File: config.mk
export PLATFORM = ihp-sg13g2
export DESIGN_NAME = dcache
export DESIGN_NICKNAME = d
export VERILOG_FILES = /design/src/rtl/dcache.sv
export SDC_FILE = /design/constraint.sdc
export NUM_CORES = 1
export LEC_CHECK = 0
export BUFFER_PORTS_ARGS = -buffer_cell sg13g2_buf_4
export CAP_MARGIN = 25
export CORE_MARGIN = 30
export CORE_UTILIZATION = 40
export DETAILED_ROUTE_END_ITERATION = 6
export GPL_TIMING_DRIVEN = 0
export PLACE_DENSITY_LB_ADDON = 0.12
export REMOVE_ABC_BUFFERS = 1
export SLEW_MARGIN = 30
export SYNTH_ARGS = -nofsm -noshare
export SYNTH_HDL_FRONTEND = slang
export SYNTH_SLANG_ARGS = --single-unit
export TNS_END_PERCENT = 10
File: constraint.sdc
create_clock -name clk -period 3.25 [get_ports clk]
set_clock_uncertainty 0.15 [all_clocks]
set_input_delay 0.65 -clock clk [delete_from_list [all_inputs] [get_ports clk]]
set_output_delay 0.65 -clock clk [all_outputs]
set_load 0.03 [all_outputs]
File: src/rtl/dcache.sv
// Direct-mapped, write-back, write-allocate data cache between the MEM stage and a
// word-wide memory bus. Lines are filled and written back one word beat at a time.
module dcache #(
    parameter int NLINES         = 4,
    parameter int WORDS_PER_LINE = 4
) (
    input  logic        clk,
    input  logic        reset,
    input  logic        cpu_rd,
    input  logic        cpu_wr,
    input  logic        cpu_byte,
    input  logic [31:0] cpu_addr,
    input  logic [31:0] cpu_wdata,
    output logic [31:0] cpu_rdata,
    output logic        dhit,
    output logic        mem_req,
    output logic        mem_we,
    output logic [31:0] mem_addr,
    output logic [31:0] mem_wdata,
    input  logic [31:0] mem_rdata,
    input  logic        mem_ack
);

    localparam int OFFW = $clog2(WORDS_PER_LINE);
    localparam int IDXW = $clog2(NLINES);
    localparam int TAGW = 32 - 2 - OFFW - IDXW;

    localparam logic [1:0] IDLE      = 2'd0;
    localparam logic [1:0] WRITEBACK = 2'd1;
    localparam logic [1:0] REFILL    = 2'd2;

    localparam logic [OFFW-1:0] BEAT0     = '0;
    localparam logic [OFFW-1:0] LAST_BEAT = OFFW'(WORDS_PER_LINE - 1);

    logic [1:0]        state;
    logic [OFFW-1:0]   beat;
    logic [NLINES-1:0] valid;
    logic [NLINES-1:0] dirty;
    logic [TAGW-1:0]   tag_arr  [NLINES];
    logic [31:0]       data_arr [NLINES][WORDS_PER_LINE];

    logic [TAGW-1:0] addr_tag;
    logic [IDXW-1:0] idx;
    logic [OFFW-1:0] word;
    logic [1:0]      byte_off;
    logic            access;
    logic            hit;
    logic            idle;
    logic            write_hit;
    logic            ack;
    logic            last;
    logic [OFFW-1:0] next_beat;
    logic [31:0]     store_word;

    assign addr_tag  = cpu_addr[31 -: TAGW];
    assign idx       = cpu_addr[2+OFFW +: IDXW];
    assign word      = cpu_addr[2 +: OFFW];
    assign byte_off  = cpu_addr[1:0];

    assign access    = cpu_rd | cpu_wr;
    assign hit       = valid[idx] && (tag_arr[idx] == addr_tag);
    assign idle      = (state == IDLE);
    assign dhit      = !access || (idle && hit);
    assign cpu_rdata = (idle && hit) ? data_arr[idx][word] : '0;
    assign write_hit = idle && hit && cpu_wr;

    // Acks are only meaningful against an outstanding request.
    assign ack       = mem_req && mem_ack;
    assign last      = (beat == LAST_BEAT);
    assign next_beat = beat + 1'b1;

    // Byte stores are big-endian: byte offset 0 lands in the most significant byte.
    always_comb begin
        store_word = cpu_wdata;
        if (cpu_byte) begin
            store_word = data_arr[idx][word];
            case (byte_off)
                2'd0:    store_word[31:24] = cpu_wdata[7:0];
                2'd1:    store_word[23:16] = cpu_wdata[7:0];
                2'd2:    store_word[15:8]  = cpu_wdata[7:0];
                default: store_word[7:0]   = cpu_wdata[7:0];
            endcase
        end
    end

    // Tags and data are not reset; valid bits guard them.
    always_ff @(posedge clk) begin
        if (write_hit) begin
            data_arr[idx][word] <= store_word;
        end
        if (state == REFILL && ack) begin
            data_arr[idx][beat] <= mem_rdata;
            if (last) begin
                tag_arr[idx] <= addr_tag;
            end
        end
    end

    always_ff @(posedge clk or negedge reset) begin
        if (!reset) begin
            state     <= IDLE;
            beat      <= '0;
            valid     <= '0;
            dirty     <= '0;
            mem_req   <= 1'b0;
            mem_we    <= 1'b0;
            mem_addr  <= '0;
            mem_wdata <= '0;
        end else begin
            case (state)
                IDLE: begin
                    if (write_hit) begin
                        dirty[idx] <= 1'b1;
                    end
                    if (access && !hit) begin
                        beat    <= '0;
                        mem_req <= 1'b1;
                        if (valid[idx] && dirty[idx]) begin
                            state     <= WRITEBACK;
                            mem_we    <= 1'b1;
                            mem_addr  <= {tag_arr[idx], idx, BEAT0, 2'b00};
                            mem_wdata <= data_arr[idx][0];
                        end else begin
                            state    <= REFILL;
                            mem_we   <= 1'b0;
                            mem_addr <= {addr_tag, idx, BEAT0, 2'b00};
                        end
                    end
                end
                WRITEBACK: begin
                    if (ack) begin
                        if (last) begin
                            beat     <= '0;
                            state    <= REFILL;
                            mem_we   <= 1'b0;
                            mem_addr <= {addr_tag, idx, BEAT0, 2'b00};
                        end else begin
                            beat      <= next_beat;
                            mem_addr  <= {tag_arr[idx], idx, next_beat, 2'b00};
                            mem_wdata <= data_arr[idx][next_beat];
                        end
                    end
                end
                REFILL: begin
                    if (ack) begin
                        if (last) begin
                            beat       <= '0;
                            state      <= IDLE;
                            mem_req    <= 1'b0;
                            mem_we     <= 1'b0;
                            valid[idx] <= 1'b1;
                            dirty[idx] <= 1'b0;
                        end else begin
                            beat     <= next_beat;
                            mem_addr <= {addr_tag, idx, next_beat, 2'b00};
                        end
                    end
                end
                default: state <= IDLE;
            endcase
        end
    end

endmodule

==> results.md, run 1 <==
| Metric | Reported | Unit |
|:---|:---|:---|
| Run status | finished, violations left | - |
| Violated checks | fanout limit, setup timing | - |
| Fraction of final layout cells sized beyond drive strength 1 | 0.1326 | - |
| Unique masters post-synth | 35 | - |
| Routability cong. | 0.5006 | - |
| Worst ir drop on vdd | 8745 | uV |
| Smallest hold slack | 0.1432 | ns |
| Critical Path Slowest Stage Cell | sg13g2_or4_1 | - |
| Dominant cell type by area after synthesis | sg13g2_dfrbpq_1 | - |
| Vias/cell | 6.643 | - |
| Clock Latency Late Sink | 0.36 | ns |
| Syn Inst Count | 2709 | - |
| WP buf/inv | 8 | - |
| # rows | 109 | - |
| FILL cells | 9271 | - |
| Syn Area/Cell | 25.26 | um^2 |
| Worst reg2reg path endpoint | mem_wdata[18] | - |
| CP peak stage delay | 0.31 | ns |
| Max Cap Violations | 0 | - |
| Depth of the worst hold-timing path | 2 | - |
| Min cycle time layout | 3.411 | ns |
| Tap cell count | 0 | - |
| Net count of the finished layout | 3827 | - |
| Pleak | 6204 | nW |
| Top achievable clock speed | 293.2 | MHz |
| Root buf cell | sg13g2_buf_16 | - |
| Sequential-to-total area share from yosys stat | 0.4955 | - |
| GR Overflow Total | 0 | - |
| Unrepaired setup endpoints after global routing | yes | - |
| DR vias | 24800 | - |
| Post-synthesis instance area | 68420 | um^2 |
| Count of routing violations after the opening detailed-route iteration | 1530 | - |
| All-layer global routing usage | 0.1040 | - |
| Hold path start | dirty[0] | - |
| Detailed Routing Iterations Pass 1 | 5 | - |
| Number of buffers inserted during clock tree synthesis | 104 | - |
| Total of flip-flops plus latches after synthesis | 692 | - |
| Placed cell area | 73750 | um^2 |
| Width of the die | 473.6 | um |
| Startpoint of the most critical register-to-register path | beat[0] | - |
| I/O pin total | 201 | - |
| Area inside the core boundary | 170300 | um^2 |
| Final WL | 183.1 | mm |
| Starting density of the core | 0.4018 | - |
| Synth-to-Final Area Change | 18.72 | % |
| Worst Setup Start Kind | primary input | - |
| Die boundary height | 473.6 | um |
| Via count of the first global-routing pass | 26480 | - |
| Register-to-Register Setup Slack | 0.15 | ns |
| Largest net degree at the start of global routing | 17 | - |
| Endpoint, Worst Hold | dirty[0] | - |
| Initial antenna violation count | 8 | - |
| Final setup violation count | 32 | - |
| Wire length of the first global-routing pass | 252.0 | mm |
| Class of the tightest hold or removal check | flop to flop | - |
| Worst R2R Path Depth | 10 | - |
| Pin slew with the least headroom to its limit | 1.143 | ns |
| Die Footprint | 224300 | um^2 |
| Post-detailed-route wirelength per cell | 49.06 | um |
| Final core utilization | 0.4770 | - |
| Final worst-path setup slack | -0.1612 | ns |
| Yosys synthesis warning count | 1 | - |
| Required time at the worst-slack endpoint | 2.45 | ns |
| Top area cells in the synthesized netlist | sg13g2_dfrbpq_1 (50%), sg13g2_mux2_1 (25%), sg13g2_mux4_1 (11%) | - |
| Area share of the largest cell type after synthesis | 0.4955 | - |
| Crit path arrival time | 2.61 | ns |
| Post-route antenna net violation count | 0 | - |
| Critical setup path kind | primary input to output pin | - |
| Setup total negative slack | -3.592 | ns |
| Ys flop type | sg13g2_dfrbpq_1 | - |
| Element type at the critical path end | output pin | - |
| Maximum fanout along the worst path | 8 | - |
| Most used standard cell by instance count after synthesis | sg13g2_mux2_1 | - |
| Clk pin slew, worst setup/hold paths | 0.03 | ns |
| CTS tree | built | - |
| Family with the most delay on the worst path | simple AND/OR/NAND/NOR gates | - |
| Final max-slew violation count | 0 | - |
| Remaining routing DRC violations | 0 | - |
| Cell occurring most often along the worst timing path | sg13g2_buf_16 | - |
| Bufs on Longest Clock Path | 3 | - |
| H-tree depth | 4 | - |
| Sink count of the clock tree | 692 | - |
| Normalized max-slew margin | 0.5440 | - |
| N_diodes | 0 | - |
| Commonest cells in the synthesized netlist | sg13g2_mux2_1 (930), sg13g2_dfrbpq_1 (692), sg13g2_mux4_1 (203) | - |
| Share of the clock period used by the worst path after layout | 1.050 | - |
| Cells along the critical path | buf_16 -> buf_16 -> buf_16 -> buf_16 -> mux4_1 -> xor2_1 -> nor4_2 -> nand4_1 -> or4_1 -> nor2_2 -> buf_8 -> buf_16 -> buf_16 -> and2_2 -> buf_8 | - |
| Final hold viol count | 0 | - |
| Summed area of non-filler cells in the final layout | 81230 | um^2 |
| Power per Cell Area | 429.6 | nW/um^2 |
| Pins over their fanout limit | 1 | - |
| DPL Wire Length | 137.4 | mm |
| PortBufs | 198 | - |
## cell families (layout without fill, tap and decap cells)
| kind of cell | count (synthesis) | in the layout | synth area share |
|---|---|---|---|
| compound gates | 258 | 258 | 0.03625 |
| xor+xnor | 16 | 16 | 0.003394 |
| buf+inv | 288 | 696 | 0.06442 |
| flops | 692 | 692 | 0.4955 |
| mux | 1133 | 1133 | 0.3597 |
| other cells | 2 | 618 | 0.0002122 |
| simple gates | 320 | 320 | 0.04055 |
## per-layer routing
metal / up-vias / GRT usage / routed length [um]
Metal1: 12200 / - / -
Metal2: 12040 / 0.2427 / 92530
Metal3: 551 / 0.1752 / 84560
Metal4: 10 / 0.004501 / 6019
Metal5: - / 0 / 28
## area by class of cell
cell class	count	area (um^2)	area share
clock inverters	1	10.89	0.0001340
multi-input cells	1727	30150	0.3712
tie cells	618	4485	0.05522
inverters	32	192.3	0.002368
clock buffers	113	5126	0.06310
flip-flops and latches	692	33900	0.4173
repair buffers	550	7361	0.09062
## cell usage in the layout, fill, tap and decap left out, types with 7 or more instances in the layout
cell type	count
sg13g2_nor2b_1	41
sg13g2_dfrbpq_1	692
sg13g2_a22oi_1	43
sg13g2_xnor2_1	10
sg13g2_buf_8	56
sg13g2_a21o_1	7
sg13g2_nand2b_1	18
sg13g2_or2_1	16
sg13g2_a21oi_1	122
sg13g2_tiehi	616
sg13g2_buf_1	202
sg13g2_and2_2	18
sg13g2_buf_4	207
sg13g2_nor2_1	75
sg13g2_nand2_1	64
sg13g2_buf_2	63
sg13g2_nor4_2	7
sg13g2_buf_16	135
sg13g2_mux2_1	930
sg13g2_o21ai_1	78
sg13g2_nand3_1	10
sg13g2_mux4_1	203
sg13g2_inv_1	30
sg13g2_and2_1	51
## registers in the layout, indices dropped and copies added, names as in the netlist
name and cells:
data_arr 512, tag_arr 104, mem_wdata 32, mem_addr 30, dirty 4, valid 4, beat 2, state 2
mem_req 1, mem_we 1
## tightest hold or removal path, stage by stage, from the launching register on
cell and delay [ns]:
sg13g2_dfrbpq_1 0.17, sg13g2_inv_1 0.03, sg13g2_a21oi_1 0.05
## through the flow
stage / std cells / setup slack (ns) / power, W
after floorplan: 3069 / -1.988 / 0.02428
after global placement: 3267 / -10.14 / 0.02775
after detailed placement: 3572 / -3.103 / 0.02706
after CTS: 3721 / -0.1866 / 0.03490
after global routing: 3733 / -0.2939 / 0.03617
final: 3733 / -0.1612 / 0.03489
## timing repair
action                     4_1_cts  5_1_grt
setup endpoints to repair      644      416
gates cloned                     0        0
hold buffers                     0        0
resized for setup              247       90
setup buffers                   36       16
pin swaps                       13       16
## worst max-delay path by stage
stage / end / startpoint / depth (start not counted)
2_1_floorplan: data_arr[0][32] / beat[1] / 4
3_3_place_gp: data_arr[0][43] / beat[1] / 4
3_5_place_dp: cpu_rdata[25] / cpu_addr[4] / 21
4_1_cts: cpu_rdata[25] / cpu_addr[4] / 21
5_1_grt: cpu_rdata[25] / cpu_addr[4] / 15
6_report: cpu_rdata[25] / cpu_addr[4] / 15
## power by group
group	switching [W]	total, W	internal [W]
logic	0.00370	0.00855	0.00485
clock network	0.00271	0.00776	0.00505
registers	0.00162	0.0186	0.0170
(Power assumes the default switching activity.)
==> run 2, diff against run 1 <==
--- a/config.mk
+++ b/config.mk
@@ -11,9 +11,9 @@
 export CORE_UTILIZATION = 40
 export DETAILED_ROUTE_END_ITERATION = 6
 export GPL_TIMING_DRIVEN = 0
+export MAX_ROUTING_LAYER = Metal4
 export PLACE_DENSITY_LB_ADDON = 0.12
 export REMOVE_ABC_BUFFERS = 1
-export SLEW_MARGIN = 30
 export SYNTH_ARGS = -nofsm -noshare
 export SYNTH_HDL_FRONTEND = slang
 export SYNTH_SLANG_ARGS = --single-unit
==> run 2 against run 1 <==
Against the previous run:
- the run still ends with fanout limit, setup timing unresolved
- count of clock-buffer cells in the layout unchanged
- final cell count hardly changed
- core utilization barely moved
- non-clock buffer count decreased by 1
- die area is the same
- setup slack got worse by 0.012 ns
- global-route usage rose by 3.9 points
- maximum frequency shrank 0.34%
- via count grew 0.12%
- power hardly changed
- clock power is essentially flat
- critical path type unchanged
- largest cell class unchanged
==> results.md, run 2 (synthesis gave the netlist of run 1 again) <==
| Metric | Reported | Unit | vs previous |
|:---|:---|:---|:---|
| Violated checks | fanout limit, setup timing | - |  |
| Sink count of the clock tree | 692 | - | unchanged |
| Unrepaired setup endpoints after global routing | yes | - |  |
| Share of the clock period used by the worst path after layout | 1.053 | - | +0.003586 |
| Hold path start | dirty[0] | - |  |
| Largest register FFs | 512 | - | unchanged |
| Vias/cell | 6.653 | - | +0.14% |
| Pin slew with the least headroom to its limit | 1.181 | ns | +0.03769 ns |
| Startpoint of the most critical register-to-register path | beat[1] | - |  |
| Registers with the most flip-flops | data_arr (512), tag_arr (104), mem_wdata (32) | - |  |
| N_diodes | 0 | - | unchanged |
| Clk pin slew, worst setup/hold paths | 0.03 | ns | about the same |
| Net count of the finished layout | 3826 | - | -0.026% |
| Maximum fanout along the worst path | 8 | - | unchanged |
| Final setup violation count | 32 | - | unchanged |
| All-layer global routing usage | 0.1433 | - | +0.03930 |
| Starting density of the core | 0.4018 | - | unchanged |
| Die Footprint | 224300 | um^2 | unchanged |
| # rows | 109 | - | unchanged |
| Final WL | 183.1 | mm | about the same |
| Family with the most delay on the worst path | simple AND/OR/NAND/NOR gates | - |  |
| Depth of the worst hold-timing path | 2 | - | unchanged |
| WP buf/inv | 8 | - | unchanged |
| Register-to-Register Setup Slack | 0.20 | ns | +0.05 ns |
| Critical Path Slowest Stage Cell | sg13g2_or4_1 | - |  |
| Reg with most FFs | data_arr | - |  |
| Tap cell count | 0 | - | unchanged |
| H-tree depth | 4 | - | unchanged |
| Largest net degree at the start of global routing | 17 | - | unchanged |
| I/O pin total | 201 | - | unchanged |
| Wire length of the first global-routing pass | 252.4 | mm | +0.14% |
| Count of routing violations after the opening detailed-route iteration | 1438 | - | -6.0% |
| Fraction of final layout cells sized beyond drive strength 1 | 0.1324 | - | -0.0002324 |
| Max Cap Violations | 0 | - | unchanged |
| Commonest non-fill, non-tap cell in the layout | sg13g2_mux2_1 | - |  |
| Summed area of non-filler cells in the final layout | 81210 | um^2 | about the same |
| Number of buffers inserted during clock tree synthesis | 104 | - | unchanged |
| Worst reg2reg path endpoint | data_arr[2][56] | - |  |
| Root buf cell | sg13g2_buf_16 | - |  |
| DR vias | 24830 | - | +0.12% |
| Synth-to-Final Area Change | 18.69 | % | about the same |
| Detailed Routing Iterations Pass 1 | 5 | - | unchanged |
| Width of the die | 473.6 | um | unchanged |
| Post-detailed-route wirelength per cell | 49.07 | um | about the same |
| PortBufs | 198 | - | unchanged |
| Endpoint, Worst Hold | dirty[0] | - |  |
| Routability cong. | 0.6194 | - | +24% |
| Final worst-path setup slack | -0.1729 | ns | -0.01165 ns |
| Min cycle time layout | 3.423 | ns | +0.01165 ns |
| Number of hold buffers added after cts | 0 | - | unchanged |
| Top achievable clock speed | 292.2 | MHz | -0.34% |
| Clock Latency Late Sink | 0.35 | ns | about the same |
| Run status | finished, violations left | - |  |
| Worst Setup Start Kind | primary input | - |  |
| FILL cells | 9268 | - | -0.032% |
| Critical setup path kind | primary input to output pin | - |  |
| Area inside the core boundary | 170300 | um^2 | unchanged |
| DPL Wire Length | 137.4 | mm | unchanged |
| Cell occurring most often along the worst timing path | sg13g2_buf_16 | - |  |
| Final hold viol count | 0 | - | unchanged |
| Post-route antenna net violation count | 0 | - | unchanged |
| Crit path arrival time | 2.62 | ns | about the same |
| GR Overflow Total | 0 | - | unchanged |
| Setup total negative slack | -3.961 | ns | -0.3694 ns |
| Power per Cell Area | 429.6 | nW/um^2 | about the same |
| Normalized max-slew margin | 0.5290 | - | -0.01503 |
| Class of the tightest hold or removal check | flop to flop | - |  |
| Via count of the first global-routing pass | 26650 | - | +0.65% |
| Placed cell area | 73750 | um^2 | unchanged |
| Worst ir drop on vdd | 8728 | uV | -0.20% |
| Worst R2R Path Depth | 11 | - | +1 |
| CTS tree | built | - |  |
| Final max-slew violation count | 0 | - | unchanged |
| Most used cells in the layout excluding fill and tap cells | sg13g2_mux2_1 (930), sg13g2_dfrbpq_1 (692), sg13g2_tiehi (616), sg13g2_buf_4 (205), sg13g2_mux4_1 (203) | - |  |
| Element type at the critical path end | output pin | - |  |
| Final core utilization | 0.4769 | - | about the same |
| Remaining routing DRC violations | 0 | - | unchanged |
| Pins over their fanout limit | 1 | - | unchanged |
| Required time at the worst-slack endpoint | 2.45 | ns | about the same |
| Die boundary height | 473.6 | um | unchanged |
| CP peak stage delay | 0.31 | ns | about the same |
| Cells along the critical path | buf_16 -> buf_16 -> buf_16 -> buf_16 -> mux4_1 -> xor2_1 -> nor4_2 -> nand4_1 -> or4_1 -> nor2_2 -> buf_8 -> buf_16 -> buf_16 -> and2_2 -> buf_8 | - |  |
| Initial antenna violation count | 7 | - | -1 |
| Bufs on Longest Clock Path | 3 | - | unchanged |
| Pleak | 6205 | nW | about the same |
| Worst setup slack before clock tree synthesis | -3.103 | ns | unchanged |
[run 2: through the flow]
step / total power (W) / hold slack, ns / cells
2_1_floorplan: 0.02428 / 0.1203 / 3069
3_3_place_gp: 0.02775 / 0.1423 / 3267
3_5_place_dp: 0.02706 / 0.1358 / 3572
4_1_cts: 0.03490 / 0.1426 / 3721
5_1_grt: 0.03616 / 0.1624 / 3732
6_report: 0.03488 / 0.1449 / 3732
[run 2: repair_timing]
item,4_1_cts,5_1_grt
setup buffers,36,15
gates resized for setup,247,87
gates cloned,0,0
endpoints found under the setup margin,644,417
pin swaps,13,15
[run 2: routing by layer]
layer   vias to the layer above  GRT usage  part of all wire  wire length, um
Metal1                    12190          -                 -                -
Metal2                    12130     0.2419              0.51            93080
Metal3                      514     0.1752              0.46            84560
Metal4                        0   0.005094             0.030             5493
Metal5                        -          -                 0                0
[run 2: cell type report]
type                    count  area [um^2]  share of cell area
flip-flops and latches    692        33900              0.4174
clock buffers             113         5126             0.06312
multi-input cells        1727        30150              0.3713
clock inverters             1        10.89           0.0001341
repair buffers            549         7341             0.09040
inverters                  32        192.3            0.002368
tie cells                 618         4485             0.05523
[run 2: worst max path at each step]
| stage | start | cells after the start | endpoint | slack (ns) |
|---|---|---|---|---|
| after CTS | cpu_addr[4] | 21 | cpu_rdata[25] | -0.19 |
| after global placement | beat[1] | 4 | data_arr[0][43] | -10.14 |
| final | cpu_addr[4] | 15 | cpu_rdata[25] | -0.17 |
| after detailed placement | cpu_addr[4] | 21 | cpu_rdata[25] | -3.10 |
| after global routing | cpu_addr[4] | 15 | cpu_rdata[25] | -0.29 |
| after floorplan | beat[1] | 4 | data_arr[0][32] | -1.99 |
[run 2: worst register-to-register path, delay by kind of cell (launching register included)]
family | cells | stage delay [ns]
flip-flops | 1 | 0.24
AO/OA/AOI/OAI | 1 | 0.19
AND/OR/NAND/NOR | 1 | 0.19
multiplexers | 1 | 0.20
buffers and inverters | 8 | 1.97
[run 2: report_power, final]
part / switching, W / internal [W]
sequential: 0.00162 / 0.0170
combinational: 0.00370 / 0.00484
clock: 0.00271 / 0.00505
==> run 3, diff against run 2 <==
==> constraint.sdc (replaced) <==
create_clock -name clk -period 4.3 [get_ports clk]
set_clock_uncertainty 0.15 [all_clocks]
set_input_delay 0.86 -clock clk [delete_from_list [all_inputs] [get_ports clk]]
set_output_delay 0.86 -clock clk [all_outputs]
set_load 0.03 [all_outputs]
==> run 3 against run 2 <==
Against the previous run:
- power shrank 25%
- sequential power down 25%
- combinational power shrank 25%
- the run ends with fanout limit unresolved
- largest cell class unchanged
- worst hold slack about the same
- cell area down 2.4%
- global-route usage fell by 0.066 points
==> results.md, run 3 (synthesis gave the netlist of run 1 again) <==
| Metric | Reported | Unit | vs previous |
|:---|:---|:---|:---|
| Run status | finished, violations left | - |  |
| Violated checks | fanout limit | - |  |
| Detailed Routing Iterations Pass 1 | 5 | - | unchanged |
| Pin slew with the least headroom to its limit | 1.186 | ns | +0.004969 ns |
| Worst setup path startpoint | cpu_addr[4] | - |  |
| Number of buffers inserted during clock tree synthesis | 104 | - | unchanged |
| Top achievable clock speed | 239.6 | MHz |  |
| Class of the tightest hold or removal check | flop to flop | - |  |
| Share of the clock period used by the worst path after layout | 0.9706 | - |  |
| Pins over their fanout limit | 1 | - | unchanged |
| DPL Wire Length | 137.4 | mm | unchanged |
| Commonest non-fill, non-tap cell in the layout | sg13g2_mux2_1 | - |  |
| Final max-slew violation count | 0 | - | unchanged |
| Post-route antenna net violation count | 0 | - | unchanged |
| FILL cells | 9424 | - | +1.7% |
| Startpoint of the most critical register-to-register path | beat[1] | - |  |
| Starting density of the core | 0.4018 | - | unchanged |
| Hold path start | dirty[0] | - |  |
| Largest register FFs | 512 | - | unchanged |
| Vias/cell | 6.697 | - | +0.66% |
| Required time at the worst-slack endpoint | 4.38 | ns | +1.93 ns |
| Worst Setup Start Kind | primary input | - |  |
| Critical setup path kind | primary input to flop | - |  |
| Area inside the core boundary | 170300 | um^2 | unchanged |
| Sink count of the clock tree | 692 | - | unchanged |
| Normalized max-slew margin | 0.5270 | - | -0.001982 |
| # rows | 109 | - | unchanged |
| Final worst-path setup slack | 0.1265 | ns | +0.2993 ns |
| Post-Layout Cell Count | 3687 | - | -1.2% |
| I/O pin total | 201 | - | unchanged |
| Width of the die | 473.6 | um | unchanged |
| Post-detailed-route wirelength per cell | 49.51 | um | +0.89% |
| Number of hold buffers added after cts | 0 | - | unchanged |
| Bufs on Longest Clock Path | 3 | - | unchanged |
| Clk pin slew, worst setup/hold paths | 0.03 | ns | about the same |
| Routability cong. | 0.6194 | - | unchanged |
| Tap cell count | 0 | - | unchanged |
| Cells along the critical path | buf_8 -> buf_8 -> buf_8 -> buf_16 -> inv_2 -> buf_8 -> buf_4 -> buf_8 -> mux2_1 -> a22oi_1 -> nand4_1 -> or4_1 -> buf_1 -> nor4_2 -> o21ai_1 -> buf_1 -> buf_1 -> buf_1 -> mux2_1 | - |  |
| H-tree depth | 4 | - | unchanged |
| Cell occurring most often along the worst timing path | sg13g2_buf_8 | - |  |
| Maximum fanout along the worst path | 8 | - | unchanged |
| Via count of the first global-routing pass | 26500 | - | -0.57% |
| Final setup violation count | 0 | - | -100% |
| Clock Latency Late Sink | 0.35 | ns | about the same |
| Largest net degree at the start of global routing | 17 | - | unchanged |
| Min cycle time layout | 4.174 | ns |  |
| Most used cells in the layout excluding fill and tap cells | sg13g2_mux2_1 (930), sg13g2_dfrbpq_1 (692), sg13g2_tiehi (616), sg13g2_buf_1 (273) | - |  |
| Total instance count after detailed placement | 3572 | - | unchanged |
| Die Footprint | 224300 | um^2 | unchanged |
| GR Overflow Total | 0 | - | unchanged |
| All-layer global routing usage | 0.1427 | - | -0.0006570 |
| Reg with most FFs | data_arr | - |  |
| PortBufs | 198 | - | unchanged |
| Area used by multi-input combinational logic | 30110 | um^2 | -0.16% |
| Setup total negative slack | 0 | ns | +3.961 ns |
| Wire length of the first global-routing pass | 251.2 | mm | -0.45% |
| Pleak | 6264 | nW | +0.95% |
| Initial antenna violation count | 6 | - | -1 |
| Family with the most delay on the worst path | buffers and inverters | - |  |
| Fraction of final layout cells sized beyond drive strength 1 | 0.09764 | - | -0.03473 |
| Worst setup slack before clock tree synthesis | -2.473 | ns | +0.6300 ns |
| Register-to-Register Setup Slack | 0.67 | ns | +0.47 ns |
| Worst ir drop on vdd | 6599 | uV | -24% |
| Crit path arrival time | 4.25 | ns | +1.63 ns |
| DR vias | 24690 | - | -0.55% |
| FF/Latch Area | 33900 | um^2 | unchanged |
| Registers with the most flip-flops | data_arr (512), tag_arr (104), mem_wdata (32) | - |  |
| Unrepaired setup endpoints after global routing | yes | - |  |
| CTS tree | built | - |  |
| Remaining routing DRC violations | 0 | - | unchanged |
| Final core utilization | 0.4655 | - | -0.01142 |
| Root buf cell | sg13g2_buf_16 | - |  |
| WP buf/inv | 12 | - | +4 |
| Critical Path Slowest Stage Cell | sg13g2_buf_1 | - |  |
| CP peak stage delay | 0.41 | ns | +0.10 ns |
| Final WL | 182.5 | mm | -0.33% |
| Net count of the finished layout | 3781 | - | -1.2% |
| Element type at the critical path end | flop | - |  |
| Count of routing violations after the opening detailed-route iteration | 1449 | - | +0.76% |
| Die boundary height | 473.6 | um | unchanged |
| Power per Cell Area | 331.8 | nW/um^2 | -23% |
| Final hold viol count | 0 | - | unchanged |
| N_diodes | 0 | - | unchanged |
| Max Cap Violations | 0 | - | unchanged |
| Synth-to-Final Area Change | 15.85 | % |  |
==> run 3: what timing repair did <==
item / in CTS / in global routing
endpoints found under the setup margin: 617 / 144
setup buffers: 4 / 0
gates resized for setup: 59 / 17
pin swaps: 4 / 2
==> run 3: path summary, 6_finish.rpt <==
| kind | endpoint | depth (start not counted) |
|---|---|---|
| min in group asynchronous | valid[2] | 2 |
| hold / removal | dirty[0] | 2 |
| setup reg to reg | data_arr[2][56] | 11 |
| setup / recovery | data_arr[0][17] | 19 |
| hold reg to reg | dirty[0] | 2 |
| max in group asynchronous | state[1] | 5 |
==> run 3: where the power goes <==
part | internal [W] | switching (W) | total, W
clock | 0.00381 | 0.00205 | 0.00587
combinational | 0.00360 | 0.00279 | 0.00639
sequential | 0.0128 | 0.00122 | 0.0140
total | 0.0202 | 0.00607 | 0.0263
==> run 3: area by class of cell <==
type / instances / area share
clock inverters: 1 / 0.0001373
clock buffers: 113 / 0.06467
flip-flops and latches: 692 / 0.4277
repair buffers: 504 / 0.06886
tie cells: 618 / 0.05659
multi-input cells: 1727 / 0.3798
inverters: 32 / 0.002243
==> run 3: worst reg2reg max path, stage delays in order (launching register included) <==
cell and delay, ns:
sg13g2_dfrbpq_1 0.24, sg13g2_inv_1 0.05, sg13g2_buf_1 0.29, sg13g2_buf_1 0.44
sg13g2_nor4_1 0.18, sg13g2_buf_1 0.25, sg13g2_buf_1 0.30, sg13g2_o21ai_1 0.18
sg13g2_buf_1 0.28, sg13g2_buf_1 0.44, sg13g2_buf_1 0.44, sg13g2_mux2_1 0.26
==> run 3: through the flow <==
stage          power [W]  instance area, um^2  hold slack, ns
2_1_floorplan    0.01835                68660          0.1203
3_3_place_gp     0.02097                71530          0.1423
3_5_place_dp     0.02045                73750          0.1358
4_1_cts          0.02633                79170          0.1426
5_1_grt          0.02726                79260          0.1624
6_report         0.02630                79260          0.1454
==> run 3: layer usage <==
| layer | global-route usage | wire, um | share of wire |
|---|---|---|---|
| Metal3 | 0.1750 | 85000 | 0.47 |
| Metal5 | - | 0 | 0 |
| Metal2 | 0.2401 | 91970 | 0.50 |
| Metal4 | 0.005094 | 5559 | 0.030 |
